File: src/rtl/scrypt_romix_ctl.sv
// scrypt ROMix sequencing controller.
// Paces the salsa core, X registers and scratchpad through both ROMix phases.
module scrypt_romix_ctl #(
    parameter int ADDR_W = 10,
    parameter int LAT    = 9,
    parameter int PASSES = 4
) (
    input  logic              clk,
    input  logic              reset,
    input  logic              start,
    input  logic [ADDR_W-1:0] xaddr,
    output logic              busy,
    output logic              done,
    output logic              phase,
    output logic              feedback,
    output logic              half,
    output logic              x_we,
    output logic              v_xor,
    output logic              ram_we,
    output logic [ADDR_W-1:0] ram_wr_addr,
    output logic              ram_rd_en,
    output logic [ADDR_W-1:0] ram_rd_addr,
    output logic [ADDR_W-1:0] iter
);

    localparam int CYC_SALSA = LAT * PASSES;
    localparam int CYC_BM    = 2 * CYC_SALSA;
    localparam int CW        = $clog2(CYC_BM);

    localparam logic [CW-1:0] C_S   = CW'(CYC_SALSA);
    localparam logic [CW-1:0] C_SM1 = CW'(CYC_SALSA - 1);
    localparam logic [CW-1:0] C_BM1 = CW'(CYC_BM - 1);
    localparam logic [CW-1:0] C_BM2 = CW'(CYC_BM - 2);

    localparam logic [1:0] IDLE = 2'd0;
    localparam logic [1:0] P1   = 2'd1;
    localparam logic [1:0] P2   = 2'd2;
    localparam logic [1:0] DONE = 2'd3;

    logic [1:0]    state;
    logic [CW-1:0] cyc;
    logic          run;
    logic          wrap;
    logic          last;

    assign run  = (state == P1) || (state == P2);
    assign wrap = run && (cyc == C_BM1);
    assign last = (iter == {ADDR_W{1'b1}});

    // Phase sequencing plus the cycle/iteration counters.
    always_ff @(posedge clk) begin
        if (reset) begin
            state <= IDLE;
            cyc   <= '0;
            iter  <= '0;
        end else begin
            case (state)
                IDLE: begin
                    if (start) begin
                        state <= P1;
                        cyc   <= '0;
                        iter  <= '0;
                    end
                end
                P1, P2: begin
                    if (cyc == C_BM1) begin
                        cyc  <= '0;
                        iter <= iter + 1'b1;
                        if (last) begin
                            state <= (state == P1) ? P2 : DONE;
                            iter  <= '0;
                        end
                    end else begin
                        cyc <= cyc + 1'b1;
                    end
                end
                default: state <= IDLE;
            endcase
        end
    end

    // Capture j one cycle ahead, since the core presents Xaddr early.
    always_ff @(posedge clk) begin
        if (reset) begin
            ram_rd_addr <= '0;
        end else if (run && (cyc == C_BM2)) begin
            ram_rd_addr <= xaddr;
        end
    end

    assign busy        = run;
    assign done        = (state == DONE);
    assign phase       = (state == P2);
    assign feedback    = run && (cyc != '0) && (cyc != C_S);
    assign half        = run && (cyc >= C_S);
    assign x_we        = run && ((cyc == C_SM1) || (cyc == C_BM1));
    assign v_xor       = (state == P2) && (cyc == '0);
    assign ram_we      = (state == P1) && (cyc == '0);
    assign ram_wr_addr = iter;
    assign ram_rd_en   = wrap && ((state == P1) ? last : !last);

endmodule

File: config.mk
export PLATFORM = asap7
export DESIGN_NAME = scrypt_romix_ctl
export DESIGN_NICKNAME = d
export VERILOG_FILES = /design/src/rtl/scrypt_romix_ctl.sv
export SDC_FILE = /design/constraint.sdc
export NUM_CORES = 1
export LEC_CHECK = 0
export BUFFER_PORTS_ARGS = -buffer_cell BUFx2_ASAP7_75t_R
export CAP_MARGIN = 10
export CORE_AREA = 0.8 0.8 9.8 11.8
export CORNER = BC
export DETAILED_ROUTE_END_ITERATION = 8
export DIE_AREA = 0 0 10.6 12.6
export GPL_TIMING_DRIVEN = 0
export PLACE_DENSITY = 0.42
export RECOVER_POWER = 50
export SETUP_SLACK_MARGIN = 30.0
export SLEW_MARGIN = 20
export SYNTH_ARGS = -nofsm -noshare
export SYNTH_HDL_FRONTEND = slang
export SYNTH_SLANG_ARGS = --single-unit
File: constraint.sdc
# times in ps, capacitances in fF
create_clock -name clk -period 300 [get_ports clk]
set_input_delay 15 -clock clk [delete_from_list [all_inputs] [get_ports clk]]
set_output_delay 15 -clock clk [all_outputs]
set_load 3 [all_outputs]
File: asap7_excerpts/config.mk
# From asap7/config.mk (excerpt)
# A value set with ?= is a default, which the design's own settings replace.
export DONT_USE_CELLS          = *x1p*_ASAP7* *xp*_ASAP7*
export DONT_USE_CELLS          += SDF* ICG*
export IO_PLACER_H             ?= M4
export IO_PLACER_V             ?= M5
export MIN_ROUTING_LAYER       ?= M2
export MIN_CLK_ROUTING_LAYER   ?= M4
export MAX_ROUTING_LAYER       ?= M7
File: asap7_excerpts/tech.lef
# From asap7/lef/asap7_tech_1x_201209.lef (excerpt)
LAYER M2
  TYPE ROUTING ;
  DIRECTION HORIZONTAL ;
  WIDTH 0.018 ;
  PITCH 0.045 0.036 ;
END M2
LAYER M3
  TYPE ROUTING ;
  DIRECTION VERTICAL ;
  PITCH 0.036 ;
  WIDTH 0.018 ;
END M3
LAYER M4
  TYPE ROUTING ;
  DIRECTION HORIZONTAL ;
  PITCH 0.048 ;
  WIDTH 0.024 ;
END M4
LAYER M5
  TYPE ROUTING ;
  DIRECTION VERTICAL ;
  PITCH 0.048 ;
  WIDTH 0.024 ;
END M5
LAYER M6
  TYPE ROUTING ;
  DIRECTION HORIZONTAL ;
  PITCH 0.064 ;
  WIDTH 0.032 ;
END M6
LAYER M7
  TYPE ROUTING ;
  DIRECTION VERTICAL ;
  PITCH 0.064 ;
  WIDTH 0.032 ;
  TYPE ROUTING ;
  DIRECTION VERTICAL ;
END M7
# From asap7/lef/asap7sc7p5t_28_R_1x_220121a.lef (excerpt)
SITE asap7sc7p5t
  CLASS CORE ;
  SIZE 0.054 BY 0.270 ;
END asap7sc7p5t
File: asap7_excerpts/setRC.tcl
# From asap7/setRC.tcl (excerpt)
# kohm/um and fF/um, for estimates until the routed wires are extracted.
set_layer_rc -layer M2 -resistance 4.62311E-02 -capacitance 1.84542E-01
set_layer_rc -layer M3 -resistance 3.63251E-02 -capacitance 1.53955E-01
set_layer_rc -layer M4 -resistance 2.03083E-02 -capacitance 1.89434E-01
set_layer_rc -layer M5 -resistance 1.93005E-02 -capacitance 1.71593E-01
set_layer_rc -layer M6 -resistance 1.18619E-02 -capacitance 1.76146E-01
set_layer_rc -layer M7 -resistance 1.25311E-02 -capacitance 1.47030E-01
set_wire_rc -signal -resistance 3.23151E-02 -capacitance 1.73323E-01
set_wire_rc -clock -resistance 5.13971E-02 -capacitance 1.44549E-01
File: asap7_excerpts/cells.lib
/* An excerpt, not the whole library; the values are those that the flow read. It holds, for a
   selection of cell families, the type with the most instances after synthesis of the first run. It
   also covers part of the worst setup path after layout of the first run. Delay tables are given
   for some arcs of that path, cut to the rows and columns near its slews and loads. Of an arc's
   conditions, only those that set its delay on the path are kept. All files have the units and
   conditions of the first. Everything else is left out. */
/* asap7/lib/NLDM/asap7sc7p5t_INVBUF_RVT_FF_nldm_220122.lib.gz */
library (asap7sc7p5t_INVBUF_RVT_FF_nldm_211120) {
  delay_model : table_lookup;
  capacitive_load_unit (1,ff);
  leakage_power_unit : "1pW";
  time_unit : "1ps";
  voltage_unit : "1V";
  nom_temperature : 0;
  nom_voltage : 0.77;
  operating_conditions (PVT_0P77V_0C) {
    process : 1;
    temperature : 0;
    voltage : 0.77;
  }
  lu_table_template (delay_template_7x7_x1) {
    variable_1 : input_net_transition;
    variable_2 : total_output_net_capacitance;
  }
  cell (BUFx2_ASAP7_75t_R) {
    area : 0.0729;
    pin (Y) {
      direction : output;
      function : "A";
      max_capacitance : 92.16;
      timing () {
        related_pin : "A";
        timing_sense : positive_unate;
        timing_type : combinational;
        cell_fall (delay_template_7x7_x1) {
          index_1 ("10, 20, 40");
          index_2 ("1.44, 2.88, 5.76");
          values ( \
            "15.033, 17.2451, 21.0313", \
            "18.1586, 20.3794, 24.1683", \
            "22.9131, 25.2633, 29.1814" \
          );
        }
      }
    }
    pin (A) {
      direction : input;
      capacitance : 0.577042;
      rise_capacitance : 0.577042;
      fall_capacitance : 0.576706;
    }
  }
  cell (INVx1_ASAP7_75t_R) {
    area : 0.04374;
    leakage_power () {
      value : 32.6162;
    }
    pin (Y) {
      direction : output;
      function : "!A";
      max_capacitance : 46.08;
    }
    pin (A) {
      direction : input;
      capacitance : 0.683716;
      rise_capacitance : 0.683678;
      fall_capacitance : 0.683716;
    }
  }
}
/* asap7/lib/NLDM/asap7sc7p5t_OA_RVT_FF_nldm_211120.lib.gz */
library (asap7sc7p5t_OA_RVT_FF_nldm_211120) {
  lu_table_template (delay_template_7x7_x1) {
    variable_1 : input_net_transition;
    variable_2 : total_output_net_capacitance;
  }
  cell (OA211x2_ASAP7_75t_R) {
    area : 0.11664;
    leakage_power () {
      value : 109.87;
    }
    pin (Y) {
      direction : output;
      function : "(A1 * B * C) + (A2 * B * C)";
      max_capacitance : 92.16;
    }
    pin (A1) {
      direction : input;
      capacitance : 0.541166;
      rise_capacitance : 0.536639;
      fall_capacitance : 0.541166;
    }
    pin (A2) {
      direction : input;
      capacitance : 0.570419;
      rise_capacitance : 0.570067;
      fall_capacitance : 0.570419;
    }
    pin (B) {
      direction : input;
      capacitance : 0.437017;
      rise_capacitance : 0.437017;
      fall_capacitance : 0.430291;
    }
    pin (C) {
      direction : input;
      capacitance : 0.447261;
      rise_capacitance : 0.447261;
      fall_capacitance : 0.439142;
    }
  }
  cell (OA21x2_ASAP7_75t_R) {
    area : 0.10206;
    pin (Y) {
      direction : output;
      function : "(A1 * B) + (A2 * B)";
      max_capacitance : 92.16;
      timing () {
        related_pin : "B";
        timing_sense : positive_unate;
        timing_type : combinational;
        when : "(A1 * !A2)";
        cell_rise (delay_template_7x7_x1) {
          index_1 ("10, 20, 40");
          index_2 ("1.44, 2.88");
          values ( \
            "17.1387, 19.688", \
            "18.9316, 21.4773", \
            "21.713, 24.3251" \
          );
        }
      }
    }
    pin (A1) {
      direction : input;
      capacitance : 0.618357;
      rise_capacitance : 0.61012;
      fall_capacitance : 0.618357;
    }
    pin (A2) {
      direction : input;
      capacitance : 0.64849;
      rise_capacitance : 0.64849;
      fall_capacitance : 0.648421;
    }
    pin (B) {
      direction : input;
      capacitance : 0.636321;
      rise_capacitance : 0.636321;
      fall_capacitance : 0.629252;
    }
  }
}
/* asap7/lib/NLDM/asap7sc7p5t_SIMPLE_RVT_FF_nldm_211120.lib.gz */
library (asap7sc7p5t_SIMPLE_RVT_FF_nldm_250407) {
  lu_table_template (delay_template_7x7) {
    variable_1 : input_net_transition;
    variable_2 : total_output_net_capacitance;
  }
  cell (NAND2x1_ASAP7_75t_R) {
    area : 0.08748;
    cell_leakage_power : 73.0228;
    leakage_power () {
      value : 73.0228;
    }
    pin (Y) {
      direction : output;
      function : "(!A) + (!B)";
      max_capacitance : 46.08;
      timing () {
        related_pin : "B";
        timing_sense : negative_unate;
        timing_type : combinational;
        cell_rise (delay_template_7x7) {
          index_1 ("10, 20, 40");
          index_2 ("0.72, 1.44");
          values ( \
            "7.80387, 9.91639", \
            "10.0462, 12.84", \
            "13.3297, 16.99" \
          );
        }
      }
    }
    pin (A) {
      direction : input;
      capacitance : 1.07898;
      rise_capacitance : 1.07898;
      fall_capacitance : 1.04531;
    }
    pin (B) {
      direction : input;
      capacitance : 1.08055;
      rise_capacitance : 1.07894;
      fall_capacitance : 1.08055;
    }
  }
  cell (NOR2x1_ASAP7_75t_R) {
    area : 0.08748;
    pin (Y) {
      direction : output;
      function : "(!A * !B)";
      max_capacitance : 46.08;
      timing () {
        related_pin : "B";
        timing_sense : negative_unate;
        timing_type : combinational;
        cell_fall (delay_template_7x7) {
          index_1 ("5, 10");
          index_2 ("0.72, 1.44");
          values ( \
            "5.76459, 7.58798", \
            "7.09374, 9.07232" \
          );
        }
      }
    }
    pin (A) {
      direction : input;
      capacitance : 1.08944;
      rise_capacitance : 1.05275;
      fall_capacitance : 1.08944;
    }
    pin (B) {
      direction : input;
      capacitance : 1.10419;
      rise_capacitance : 1.10419;
      fall_capacitance : 1.10223;
    }
  }
  cell (OR4x1_ASAP7_75t_R) {
    area : 0.10206;
    pin (Y) {
      direction : output;
      function : "(A) + (B) + (C) + (D)";
      max_capacitance : 46.08;
      timing () {
        related_pin : "C";
        timing_sense : positive_unate;
        timing_type : combinational;
        cell_fall (delay_template_7x7) {
          index_1 ("20, 40, 80");
          index_2 ("5.76, 11.52");
          values ( \
            "43.1719, 57.2928", \
            "46.3987, 60.5524", \
            "51.441, 65.8672" \
          );
        }
      }
    }
    pin (A) {
      direction : input;
      capacitance : 0.65693;
      rise_capacitance : 0.65693;
      fall_capacitance : 0.65538;
    }
    pin (B) {
      direction : input;
      capacitance : 0.613645;
      rise_capacitance : 0.602144;
      fall_capacitance : 0.613645;
    }
    pin (C) {
      direction : input;
      capacitance : 0.612334;
      rise_capacitance : 0.599666;
      fall_capacitance : 0.612334;
    }
    pin (D) {
      direction : input;
      capacitance : 0.630443;
      rise_capacitance : 0.61667;
      fall_capacitance : 0.630443;
    }
  }
}
/* asap7/lib/NLDM/asap7sc7p5t_SEQ_RVT_FF_nldm_220123.lib */
library (asap7sc7p5t_SEQ_RVT_FF_nldm_220123) {
  cell (DFFHQNx1_ASAP7_75t_R) {
    area : 0.2916;
    leakage_power () {
      value : 150.698;
    }
    pin (QN) {
      direction : output;
      function : "IQN";
      max_capacitance : 46.08;
    }
    pin (CLK) {
      direction : input;
      capacitance : 0.52201;
      rise_capacitance : 0.517449;
      fall_capacitance : 0.52201;
    }
    pin (D) {
      direction : input;
      capacitance : 0.62135;
      rise_capacitance : 0.62135;
      fall_capacitance : 0.619256;
    }
    ff (IQN,IQNN) {
      clocked_on : "CLK";
      next_state : "!D";
    }
  }
}
== Word level (Yosys, flattened, before mapping) ==
Index checks and enable logic that the tools add are counted.
Widths: inputs -> output; s select.

* Register bits: 29

* Add/sub/neg operators: 2
* Magnitude comparators: 1
* Eq/ne operators: 11
* Mux-type cells: 13
* Reductions and logical operators: 20

{| class="wikitable"
|+ Operators with widths
! cell !! count
|-
| $mux 10 || 3
|-
| $pmux 10 s2 || 1
|-
| $eq 7x7->1 const B || 2
|-
| $mux 7 || 2
|-
| $pmux 7 s2 || 1
|-
| $add 10x1->10 const B || 1
|-
| $eq 10x10->1 const B || 1
|-
| $logic_and 1x1->1 || 9
|-
| $add 7x1->7 const B || 1
|-
| $eq 7x6->1 const B || 1
|-
| $ge 7x6->1 const B || 1
|-
| $logic_not 7->1 || 1
|-
| $ne 7x6->1 const B || 1
|-
| $reduce_bool 7->1 || 1
|-
| $mux 2 || 3
|-
| $ne 2x2->1 const B || 3
|-
| $reduce_and 3->1 || 2
|-
| $eq 2x2->1 const B || 2
|-
| $pmux 2 s2 || 1
|-
| $eq 2x1->1 const B || 1
|-
| $logic_not 2->1 || 1
|-
| $logic_or 1x1->1 || 2
|-
| $mux 1 || 2
|-
| $reduce_and 2->1 || 1
|-
| other kinds (3) || 3
|}

== Longest topological paths before layout ==
Gate-level depths: netlist of the first run.

* Depth in word-level cells: 5
* Mapped depth: 8
* Gate-level depth less buffers: 5

== Least setup slack after synthesis of the first run ==
OpenSTA, ideal clock, no wires.

* Path type: register to register
* Start: register cyc[1]
* End: register iter[7]
* Library setup time: 15.2 ps
* Arrival: 199.7 ps
* Required time: 284.8 ps
* Slack: 85.1 ps
* Stages on the path, launching flop included: 9
* Clock period less this slack: 214.9 ps
* Path through: DFFHQNx1 > BUFx6f > OR2x6 > OR5x2 > OA21x2 > BUFx6f > BUFx12f > OAI21x1 > AND3x2

* Longest elaborated chain between the ends: 3

{| class="wikitable"
|+ RTL lines
! what !! line !! source
|-
| start, declared || 41 || <nowiki>logic [CW-1:0] cyc;</nowiki>
|-
| start signal, assigned || 74 || <nowiki>cyc <= cyc + 1'b1;</nowiki>
|-
| $eq 7x7->1 || 66 || <nowiki>if (cyc == C_BM1) begin</nowiki>
|-
| $ne 2x2->1 (no source line) || -- ||
|-
| $reduce_and 3->1 (no source line) || -- ||
|-
| end signal, assigned || 68 || <nowiki>iter <= iter + 1'b1;</nowiki>
|-
| end, declared || 23 || <nowiki>output logic [ADDR_W-1:0] iter</nowiki>
|}

No other way between the ends.
A chain may end at the register's enable or synchronous reset.

== Worst setup path after layout of the first run ==
* Start: register iter[1]
* End: output ram_rd_en

* Longest elaborated chain between the ends: 4

{| class="wikitable"
|+ RTL lines
! what !! line !! source
|-
| $eq 10x10->1 (*) || 48 || <nowiki>assign last = (iter == {ADDR_W{1'b1}});</nowiki>
|-
| $logic_not 1->1 || 100 || <nowiki>assign ram_rd_en = wrap && ((state == P1) ? last : !last);</nowiki>
|-
| $mux 1 (*) || 100 ||
|-
| $logic_and 1x1->1 (*) || 100 ||
|-
| end, declared || 21 || <nowiki>output logic ram_rd_en,</nowiki>
|}

Mark *: on every way between the ends. The rest lies on a longest branch, timed or not.

== Use of the excerpt's cells after synthesis of the first run ==
{| class="wikitable"
|+ Cells by type
! cell type !! count !! area of all instances (µm²)
|-
| INVx1 || 31 || 1.356
|-
| DFFHQNx1 || 29 || 8.456
|-
| NAND2x1 || 20 || 1.750
|-
| OA211x2 || 16 || 1.866
|-
| BUFx2 || 16 || 1.166
|-
| OA21x2 || 8 || 0.816
|-
| NOR2x1 || 5 || 0.437
|-
| OR4x1 || 4 || 0.408
|-
| other types (23) || 64 || 7.232
|-
| all cells || 193 || 23.488
|}

== Worst setup path after layout of the first run, arc by arc ==
With extracted wires. A load is pins plus wire; the timer also models wire resistance, so a delay can differ from the table's value at that load.

* Path type: register to output
* Clock arrival at the launching flip-flop: 40.3 ps

{| class="wikitable"
|+ Arc by arc
! cell type !! pins !! transitions !! wire delay to the input (ps) !! input slew (ps) !! fanout !! output load (fF) !! arc delay (ps)
|-
| DFFHQNx1 || CLK->QN || rise->fall || 0.0 || 15.2 || 5 || 4.43 || 49.1
|-
| OR4x1 || A->Y || fall->fall || 0.4 || 33.7 || 7 || 5.89 || 44.4
|-
| OR4x1 || C->Y || fall->fall || 0.9 || 36.9 || 6 || 6.15 || 46.3
|-
| NAND2x1 || B->Y || fall->rise || 1.0 || 38.5 || 1 || 0.69 || 12.9
|-
| OA21x2 || B->Y || rise->rise || 0.0 || 14.0 || 1 || 1.13 || 17.3
|-
| NOR2x1 || B->Y || rise->fall || 0.0 || 8.4 || 1 || 0.66 || 6.5
|-
| BUFx2 || A->Y || fall->fall || 0.1 || 11.1 || 1 || 3.16 || 17.8
|}

* Arrival: 237.3 ps
* Required time: 285.0 ps
* Slack: 47.7 ps

==> results of run 1 <==
[placed cells by master, fill, tap and decap left out, drive strengths merged]
cell type,netlist,layout
BUF,21,91
INV,31,32
DFFHQN,29,29
NAND2,20,20
OA211,16,16
OR3,12,12
OAI21,10,10
OA21,8,8
AND3,7,7
OR2,7,7
OR4,7,7
AOI21,6,6
NOR2,5,5
XNOR2,3,3
AND5,3,3
AO21,2,2
AND4,2,2
OR5,1,1
AOI211,1,1
AND2,1,1
NOR3,1,1
[final cells by class]
cell class,instances,area (sq um)
buffer,21,1.88
clock buffer,7,0.700
clock inverter,1,0.0729
fill,527,65.6
inverter,31,1.36
multi-input combinational,112,11.8
sequential,29,8.46
tap,80,2.33
timing repair buffer,63,4.59
[registers in the layout, indices dropped and copies added, names as in the netlist]
name and count:
cyc 7, iter 10, ram_rd_addr 10, state 2
[tightest hold or removal path, stage by stage]
cell and delay (ps):
BUFx2 10, BUFx2 12, OA211x2 21
[metrics by stage]
stage / utilization [%] / hold WS, ps / worst slack (ps) / cell area (sq um) / std cells
6_report: 32.2 / 5.69 / 47.7 / 31.2 / 344
5_1_grt: 32.2 / 3.75 / 37.6 / 31.2 / 344
4_1_cts: 32.2 / 4.63 / 46.2 / 31.2 / 344
3_5_place_dp: 30.4 / 30.5 / 73.6 / 29.5 / 323
3_3_place_gp: 30.4 / 30.6 / 73.1 / 29.5 / 323
2_1_floorplan: - / 26.1 / 85.1 / 23.5 / 193
[power by group through the flow]
stage	clock network [uW]	logic, uW	registers (uW)
finish	108	33.1	148
global route	116	34.9	148
CTS	112	33.6	148
detailed placement	0	29.7	153
global placement	0	30.0	153
floorplan	0	22.1	153
[layer usage]
layer	wire length, um	up-vias	track usage (%)
M7	0	-	0
M6	0	0	0
M5	21	0	1.92
M4	33	34	1.77
M3	253	77	10.2
M2	201	969	10.4
M1	-	776	-
[cell families after synthesis]
| kind of cell | count (synthesis) | share of synthesized area [%] |
|---|---|---|
| AND/OR/NAND/NOR | 66 | 27.3 |
| buffers and inverters | 52 | 13.8 |
| AO/OA/AOI/OAI | 43 | 20.9 |
| flip-flops | 29 | 36.0 |
| XOR/XNOR | 3 | 2.05 |
[path summary, 6_finish.rpt]
kind,start,end,slack [ps]
setup / recovery,iter[1],ram_rd_en,48
setup reg to reg,cyc[1],iter[6],78
hold / removal,xaddr[7],ram_rd_addr[7],6
hold reg to reg,iter[9],iter[9],46
[repair_timing]
action | 4_1_cts | 5_1_grt
hold endpoints to repair | 15 | 0
setup endpoints to repair | 0 | 0
hold buffers | 13 | 0
==> summary.md, run 1 <==
| Metric | Value |
|---|---|
| Slowest-stage cell, CP | DFFHQNx1 |
| GPL Wtd Cong | 0.523 |
| DR pass1 iterations | 2 |
| Die area | 134 sq um |
| Int Pwr | 216 uW |
| Most frequent cell after synthesis | INVx1 |
| Fmax | 3960 MHz |
| Hold Fails Final Rpt | 0 |
| Slew Limit Fails | 0 |
| Peak supply drop | about 0.0024 V |
| ANT nets after route | 0 |
| Setup TNS | 0 ps |
| Largest net degree at the start of global routing | 11 |
| Leakage power | 0.0203 uW |
| RSZ-0062 raised after global routing | false |
| Final nets | between 200 and 300 |
| Max-slew headroom | ~86% |
| Drt first-iter violations | 58 |
| Remaining Overflow, GRT | 0 |
| Startpoint Class | flip-flop |
| Syn_area_per_cell | between 0.1 and 0.15 sq um |
| Clk pwr share | 37.3% |
| Post-synth cell types | 31 |
| Setup crit end kind | primary output |
| Die extent in y | approximately 13 um |
| Via density | 5.40 |
| Wirelength per Cell | 1.48 um |
| Clock Pin Slew Worst Setup and Hold Paths | 15 ps |
| CTS tree | built |
| Yosys reg bits | 29 |
| Critical path class | reg -> out |
| Top cells by count, synth | 31 x INVx1, 29 x DFFHQNx1, 20 x NAND2x1 |
| Max incr delay on CP | 49 ps |
| Core Area | 96.8 sq um |
| Hold Crit Class | in -> reg |
| Post-route minimum period | 252 ps |
| Final worst-path cycle share | 84.1% |
| Area delta synth->final | 32.7% |
| CP bufs+invs | 1 |
| Synth area leaders | DFFHQNx1 36%, OA211x2 7.9%, NAND2x1 7.4% |
| CTS root buf | BUFx4 |
| Worst Path Arrival | 237 ps |
| Final setup viols | 0 |
| Setup bufs post-CTS | 0 |
| Crit path cell chain | OR4x1 -> OR4x1 -> NAND2x1 -> OA21x2 -> NOR2x1 -> BUFx2 |
| Sequential power share | between 50% and 60% |
| Port Buffer Count | 50 |
| Io pins | 52 |
| First-pass GRT wire length | around 850 um |
| Worst-skew pair later-pin latency | 40 ps |
| Number of CTS-inserted buffers | 5 |
| Worst path depth | 6 |
| Max cap viols | 0 |
| Post-synth top area share | a little over a third |
| TritonCTS sink count | 29 |
| Switching power | 72.2 uW |
| H-tree depth | 2 |
| Warnings from Yosys | 1 |
| Register area share after synthesis | 36.0% |
| Post-DP HPWL | 391 um |
| Pwr/cell area | 9250 nW/um^2 |
| Switching Share | between 20% and 30% |
| Final wirelength | 509 um |
| Gate Count Post-Synth | roughly 190 |
| Vias | 1,856 |
| FF-to-FF path depth | 8 |
| CP max FO | 7 |
| Worst-Margin Slew | 44.8 ps |
| Outcome | complete, no violations |
| Global Route Usage Sum | 4.98% |
| Syn_nets | 206 |
| Dominant synthesized flop cell | DFFHQNx1 |
| Initial core utilization | 24.3% |
| Core Rows | 40 |
| Skew final | 2.65 ps |
| Crit path required time | 285 ps |
| Synthesized cell area | 23.5 sq um |
| Dominant cell type by area after synthesis | DFFHQNx1 |
| CP delay by family, top | simple AND/OR/NAND/NOR gates |
| CTS Buffer Depth | 2 |
| Post-route DRC | 0 |
| Async S/R FF share, synth | 0% |
| Crit-path most repeated cell | OR4x1 |
| Die Wd | between 10 and 15 um |
| Vias in the first global route | 1,885 |
| Logic pwr share | 11.5% |
| Tot Pwr | between 200 and 300 uW |
| ANT cells | 0 |
| Layout cell share with drive strength beyond 1 | 51.5% |
| Post_cts resized | 0 |
| Hold Path Cell Cnt | 3 |
(Power assumes the default switching activity.)
==> run 2, diff against run 1 <==
--- a/config.mk
+++ b/config.mk
@@ -12,7 +12,7 @@
 export DETAILED_ROUTE_END_ITERATION = 8
 export DIE_AREA = 0 0 10.6 12.6
 export GPL_TIMING_DRIVEN = 0
-export PLACE_DENSITY = 0.42
+export PLACE_DENSITY = 0.43
 export RECOVER_POWER = 50
 export SETUP_SLACK_MARGIN = 30.0
 export SLEW_MARGIN = 20
==> constraint.sdc (replaced) <==
# times in ps, capacitances in fF
create_clock -name clk -period 230 [get_ports clk]
set_input_delay 11.5 -clock clk [delete_from_list [all_inputs] [get_ports clk]]
set_output_delay 11.5 -clock clk [all_outputs]
set_load 3 [all_outputs]
==> run 2 against run 1 <==
Clock skew decreased by 0.59 ps. Wire length is 7.3% higher. Setup slack worse by 28 ps.
==> summary.md, run 2 (same netlist as run 1, synthesis figures left out) <==
| Metric | Value |
|---|---|
| Post-route minimum period | 210 ps |
| Skew final | 2.07 ps |
| TritonCTS sink count | 29 |
| Die area | 134 sq um |
| Worst-Margin Slew | 41.0 ps |
| Hold Path Cell Cnt | 3 |
| CP max FO | 3 |
| Largest net degree at the start of global routing | 11 |
| Io pins | 52 |
| Die extent in y | between 10 and 15 um |
| Remaining Overflow, GRT | 0 |
| Vias in the first global route | 1,915 |
| Hold Crit Class | in -> reg |
| Final setup viols | 0 |
| Wirelength per Cell | 1.48 um |
| ANT cells | 0 |
| RSZ-0062 raised after global routing | true |
| Final WS setup | 19.9 ps |
| Crit path required time | 219 ps |
| Core Rows | 40 |
| Outcome | complete, no violations |
| Critical path class | reg -> out |
| Worst Hold Launch | xaddr[1] |
| Peak supply drop | approximately 0.0042 V |
| Core Area | just under 100 sq um |
| DR pass1 iterations | 2 |
| Fmax | between 4000 and 5000 MHz |
| Hold Fails Final Rpt | 0 |
| RR Endpoint | state[0] |
| Max cap viols | 0 |
| Top Registers | iter: 10 flops, ram_rd_addr: 10 flops, cyc: 7 flops |
| Max-slew headroom | 87.2% |
| Final worst-path cycle share | 91.3% |
| GPL Wtd Cong | approximately 0.52 |
| Leakage power | 0.0243 uW |
| Final nets | a little over 300 |
| Vias | 1,960 |
| WHS Endpoint | ram_rd_addr[1] |
| Number of CTS-inserted buffers | 5 |
| H-tree depth | 2 |
| Place WS | approximately 12 ps |
| Clock Pin Slew Worst Setup and Hold Paths | 16 ps |
| Post-DP HPWL | 385 um |
| CTS root buf | BUFx4 |
| Final wirelength | approximately 550 um |
| Worst R2R Start | cyc[1] |
| Worst-skew pair later-pin latency | 40 ps |
| Startpoint Class | flip-flop |
| Layout cell share with drive strength beyond 1 | 57.9% |
| Die Wd | 10.6 um |
| Setup crit end kind | primary output |
| ANT nets after route | 0 |
| Commonest cells after routing, fill and taps aside | 85 x BUFx2, 31 x INVx1, 25 x DFFHQNx1 |
| Via density | 5.30 |
| FF-to-FF path depth | 8 |
| Setup TNS | 0 ps |
| Commonest non-fill, non-tap cell in the layout | BUFx2 |
| Port Buffer Count | 50 |
| Final core utilization | approximately a third |
| Final Cell Area | approximately 34 sq um |
| Pwr/cell area | 12,300 nW/um^2 |
| Tot Pwr | 416 uW |
| Area delta synth->final | 43.9% |
| Global Route Usage Sum | 5.18% |
| CTS tree | built |
| Reg-to-reg slack, setup | approximately 32 ps |
| CTS Buffer Depth | 2 |
| Post-route DRC | 0 |
| Initial core utilization | between 20% and 30% |
| First-pass GRT wire length | 874 um |
| Placed Instance Area | 29.5 sq um |
| Worst Path Arrival | a little under 200 ps |
| Drt first-iter violations | 29 |
| Slew Limit Fails | 0 |
==> run 2: cell count changes in the layout (fill, tap and decap cells not counted), sizes merged <==
| cell | delta |
|---|---|
| BUF | +27 |
| INV | -1 |
==> run 2: layer usage <==
| metal | routed length, um | vias to the layer above | global-route usage (%) |
|---|---|---|---|
| M7 | 0 | - | 0 |
| M5 | 20 | 0 | 1.92 |
| M4 | 33 | 32 | 1.59 |
| M2 | 210 | 1018 | 10.7 |
| M6 | 0 | 0 | 0 |
| M3 | 282 | 82 | 10.9 |
| M1 | - | 828 | - |
==> run 2: layout make-up <==
class / instances / area [sq um]
Multi-Input combinational cell: 112 / 11.8
Timing Repair Buffer: 89 / 6.91
Buffer: 21 / 1.90
Clock buffer: 8 / 0.977
Fill cell: 517 / 63.0
Inverter: 31 / 1.36
Sequential cell: 29 / 8.51
Tap cell: 80 / 2.33
==> run 2: worst max-delay path, stage by stage, from the launching register on <==
cell and delay, ps:
DFFHQNx1 39, OR4x2 35, OR4x2 36, NAND2x1 9, OA21x2 17, NOR2x1 7, BUFx3 15
==> run 2: worst max path at each step <==
stage	start	end	slack (ps)	cells past startpoint
2_1_floorplan	cyc[1]	iter[6]	23	8
3_3_place_gp	cyc[1]	iter[7]	11	8
3_5_place_dp	cyc[1]	iter[6]	12	8
4_1_cts	iter[1]	ram_rd_en	17	6
5_1_grt	iter[0]	ram_rd_en	12	6
6_report	iter[0]	ram_rd_en	20	6
==> run 2: power breakdown <==
group / internal, uW / leakage [uW] / switching (uW)
clock network: 102 / 0.000783 / 72.3
registers: 191 / 0.00496 / 1.40
logic: 25.4 / 0.0186 / 23.9
total: 319 / 0.0243 / 97.6
==> run 2: stage by stage <==
stage,std cells,hold slack [ps]
2_1_floorplan,193,22.6
3_3_place_gp,323,27.7
3_5_place_dp,323,27.7
4_1_cts,360,1.05
5_1_grt,370,0.423
6_report,370,1.92
==> run 2: repair_timing <==
action | 4_1_cts | 5_1_grt
setup buffers | 16 | 9
resized for setup | 7 | 5
pin swaps | 4 | 4
endpoints found under the hold margin | 15 | 0
gates cloned | 0 | 1
hold buffers | 13 | 0
endpoints found under the setup margin | 21 | 21
==> run 3, diff against run 2 <==
--- a/config.mk
+++ b/config.mk
@@ -5,6 +5,7 @@
 export SDC_FILE = /design/constraint.sdc
 export NUM_CORES = 1
 export LEC_CHECK = 0
+export ABC_CLOCK_PERIOD_IN_PS = 230
 export BUFFER_PORTS_ARGS = -buffer_cell BUFx2_ASAP7_75t_R
 export CAP_MARGIN = 10
 export CORE_AREA = 0.8 0.8 9.8 11.8
@@ -14,7 +15,7 @@
 export GPL_TIMING_DRIVEN = 0
 export PLACE_DENSITY = 0.43
 export RECOVER_POWER = 50
-export SETUP_SLACK_MARGIN = 30.0
+export SETUP_SLACK_MARGIN = 20.0
 export SLEW_MARGIN = 20
 export SYNTH_ARGS = -nofsm -noshare
 export SYNTH_HDL_FRONTEND = slang
==> run 3 against run 2 <==
Clock power hardly changed. Non-clock buffer count is 14 lower. Largest cell class unchanged. Global-route usage is 0.059 points lower. Fmax is 0.93% lower. Final cell count is 3.8% lower. Count of clock-buffer cells in the layout stayed put. Sequential power hardly changed. Wire length is 3.3% lower. Hold slack better by 0.23 ps. Critical path depth is 1 lower. Sequential share of layout area is 0.91 points higher. Core utilization is 1.4 points lower.
==> summary.md, run 3 (same netlist as run 1, synthesis figures left out) <==
| Metric | Value |
|---|---|
| Max-slew headroom | 86.6% |
| Die extent in y | 12.6 um |
| Slew Limit Fails | 0 |
| Die Wd | between 10 and 15 um |
| Min Hold Slack | 2.15 ps |
| Vias in the first global route | between 1,500 and 2,000 |
| Switching Share | 22.9% |
| Drt first-iter violations | 14 |
| Hold Crit Class | in -> reg |
| Storage cell area | 8.47 sq um |
| Tot Pwr | between 400 and 500 uW |
| Die area | 134 sq um |
| Final non-filler cell total | 356 |
| Commonest cells after routing, fill and taps aside | 85 x BUFx2, 31 x INVx1, 28 x DFFHQNx1 |
| Core Rows | 40 |
| Logic pwr share | 10.7% |
| ANT cells | 0 |
| Worst Hold Launch | xaddr[0] |
| Sequential power share | between 40% and 50% |
| Post-route DRC | 0 |
| Max cap viols | 0 |
| Wirelength per Cell | 1.48 um |
| CP max FO | 7 |
| Worst Path Arrival | 201 ps |
| Layout cell share with drive strength beyond 1 | around 55% |
| Final wirelength | 528 um |
| Port Buffer Count | 50 |
| Fmax | 4720 MHz |
| Remaining Overflow, GRT | 0 |
| Global Route Usage Sum | 5.12% |
| Initial core utilization | around a quarter |
| Largest net degree at the start of global routing | 11 |
| Io pins | 52 |
| ANT nets after route | 0 |
| Via density | 5.31 |
| Final worst-path cycle share | roughly 90% |
| Top Registers | iter: 10 flops, ram_rd_addr: 10 flops, cyc: 7 flops |
| Critical path class | reg -> out |
| Worst-Margin Slew | 43.0 ps |
| TritonCTS sink count | 29 |
| Pwr/cell area | 12,600 nW/um^2 |
| Post-DP HPWL | 390 um |
| Hold Fails Final Rpt | 0 |
| Commonest non-fill, non-tap cell in the layout | BUFx2 |
| Peak supply drop | around 0.0028 V |
| Startpoint Class | flip-flop |
| H-tree depth | 2 |
| FILL cells | 546 |
| CTS Buffer Depth | 2 |
| Final setup viols | 0 |
| CTS root buf | BUFx4 |
| Worst R2R Start | cyc[2] |
| Skew final | a little under 2 ps |
| Int Pwr | about 310 uW |
| First-pass GRT wire length | 873 um |
| RSZ-0062 raised after global routing | true |
| Placed Cells | 323 |
| Setup crit end kind | primary output |
| Clk pwr share | 42.0% |
| Vias | 1,891 |
| GPL Wtd Cong | between 0.5 and 0.6 |
| DR pass1 iterations | 2 |
| Leakage power | 0.0224 uW |
| Outcome | complete, no violations |
| Post-route minimum period | 212 ps |
| Crit path required time | 219 ps |
| Multi-input logic area | 11.8 sq um |
| Worst setup path startpoint | state[1] |
| Core Area | 96.8 sq um |
| Number of CTS-inserted buffers | 5 |
| CTS tree | built |
| Switching power | 93.5 uW |
| Clock Pin Slew Worst Setup and Hold Paths | ~15 ps |
| Final nets | 288 |
| Worst-skew pair later-pin latency | 40 ps |
| Area delta synth->final | 38.2% |
| Setup TNS | 0 ps |
[run 3: cell count changes in the layout (fill, tap and decap cells not counted)]
cell | previous run | this run
DFFHQNx2 | 4 | 1
BUFx6f | 4 | 3
BUFx4 | 6 | 5
DFFHQNx1 | 25 | 28
BUFx3 | 19 | 7
[run 3: timing repair]
action                                  in CTS  in global routing
setup buffers                               11                  1
endpoints found under the setup margin       5                  5
gates resized for setup                      3                  3
hold buffers                                13                  0
gates cloned                                 0                  0
pin swaps                                    3                  4
endpoints found under the hold margin       15                  0
[run 3: stage by stage]
step / utilization, % / cell area (sq um) / worst slack [ps]
3_3_place_gp: 30.4 / 29.5 / 9.44
6_report: 33.5 / 32.5 / 17.9
3_5_place_dp: 30.4 / 29.5 / 10.4
5_1_grt: 33.5 / 32.5 / 8.41
4_1_cts: 33.5 / 32.5 / 16.2
2_1_floorplan: - / 23.5 / 21.6
[run 3: worst paths after layout]
kind                                        to  slack (ps)  cells after the start
worst min register to register          cyc[5]          49                      1
worst max register to register         iter[7]          26                      7
worst min-delay path            ram_rd_addr[0]           2                      3
worst max-delay path                      half          18                      5
[run 3: critical path: stages (launching register included)]
cell and delay [ps]:
DFFHQNx1 36, BUFx2 23, XNOR2x2 29, INVx1 20
OA211x2 33, BUFx2 17
[run 3: power groups by stage]
stage	Sequential, uW	Clock, uW	Combinational [uW]
final	193	171	43.4
after global routing	193	181	45.9
after CTS	193	175	44.4
after detailed placement	199	0	38.8
after global placement	199	0	38.9
after floorplan	199	0	28.8
[run 3: layout make-up]
type | instances | share of cell area, %
Buffer | 21 | 5.80
Tap cell | 80 | 7.19
Inverter | 31 | 4.18
Multi-Input combinational cell | 112 | 36.4
Sequential cell | 29 | 26.1
Clock buffer | 8 | 3.01
Timing Repair Buffer | 75 | 17.3
[run 3: layer usage]
metal | routed length (um) | part of all wire [%] | vias to the layer above | track usage, %
M7 | 0 | 0 | - | 0
M6 | 0 | 0 | 0 | 0
M5 | 19 | 3.6 | 0 | 1.92
M4 | 35 | 6.6 | 32 | 1.80
M3 | 270 | 51 | 86 | 11.0
M2 | 204 | 39 | 973 | 10.1
M1 | - | - | 800 | -
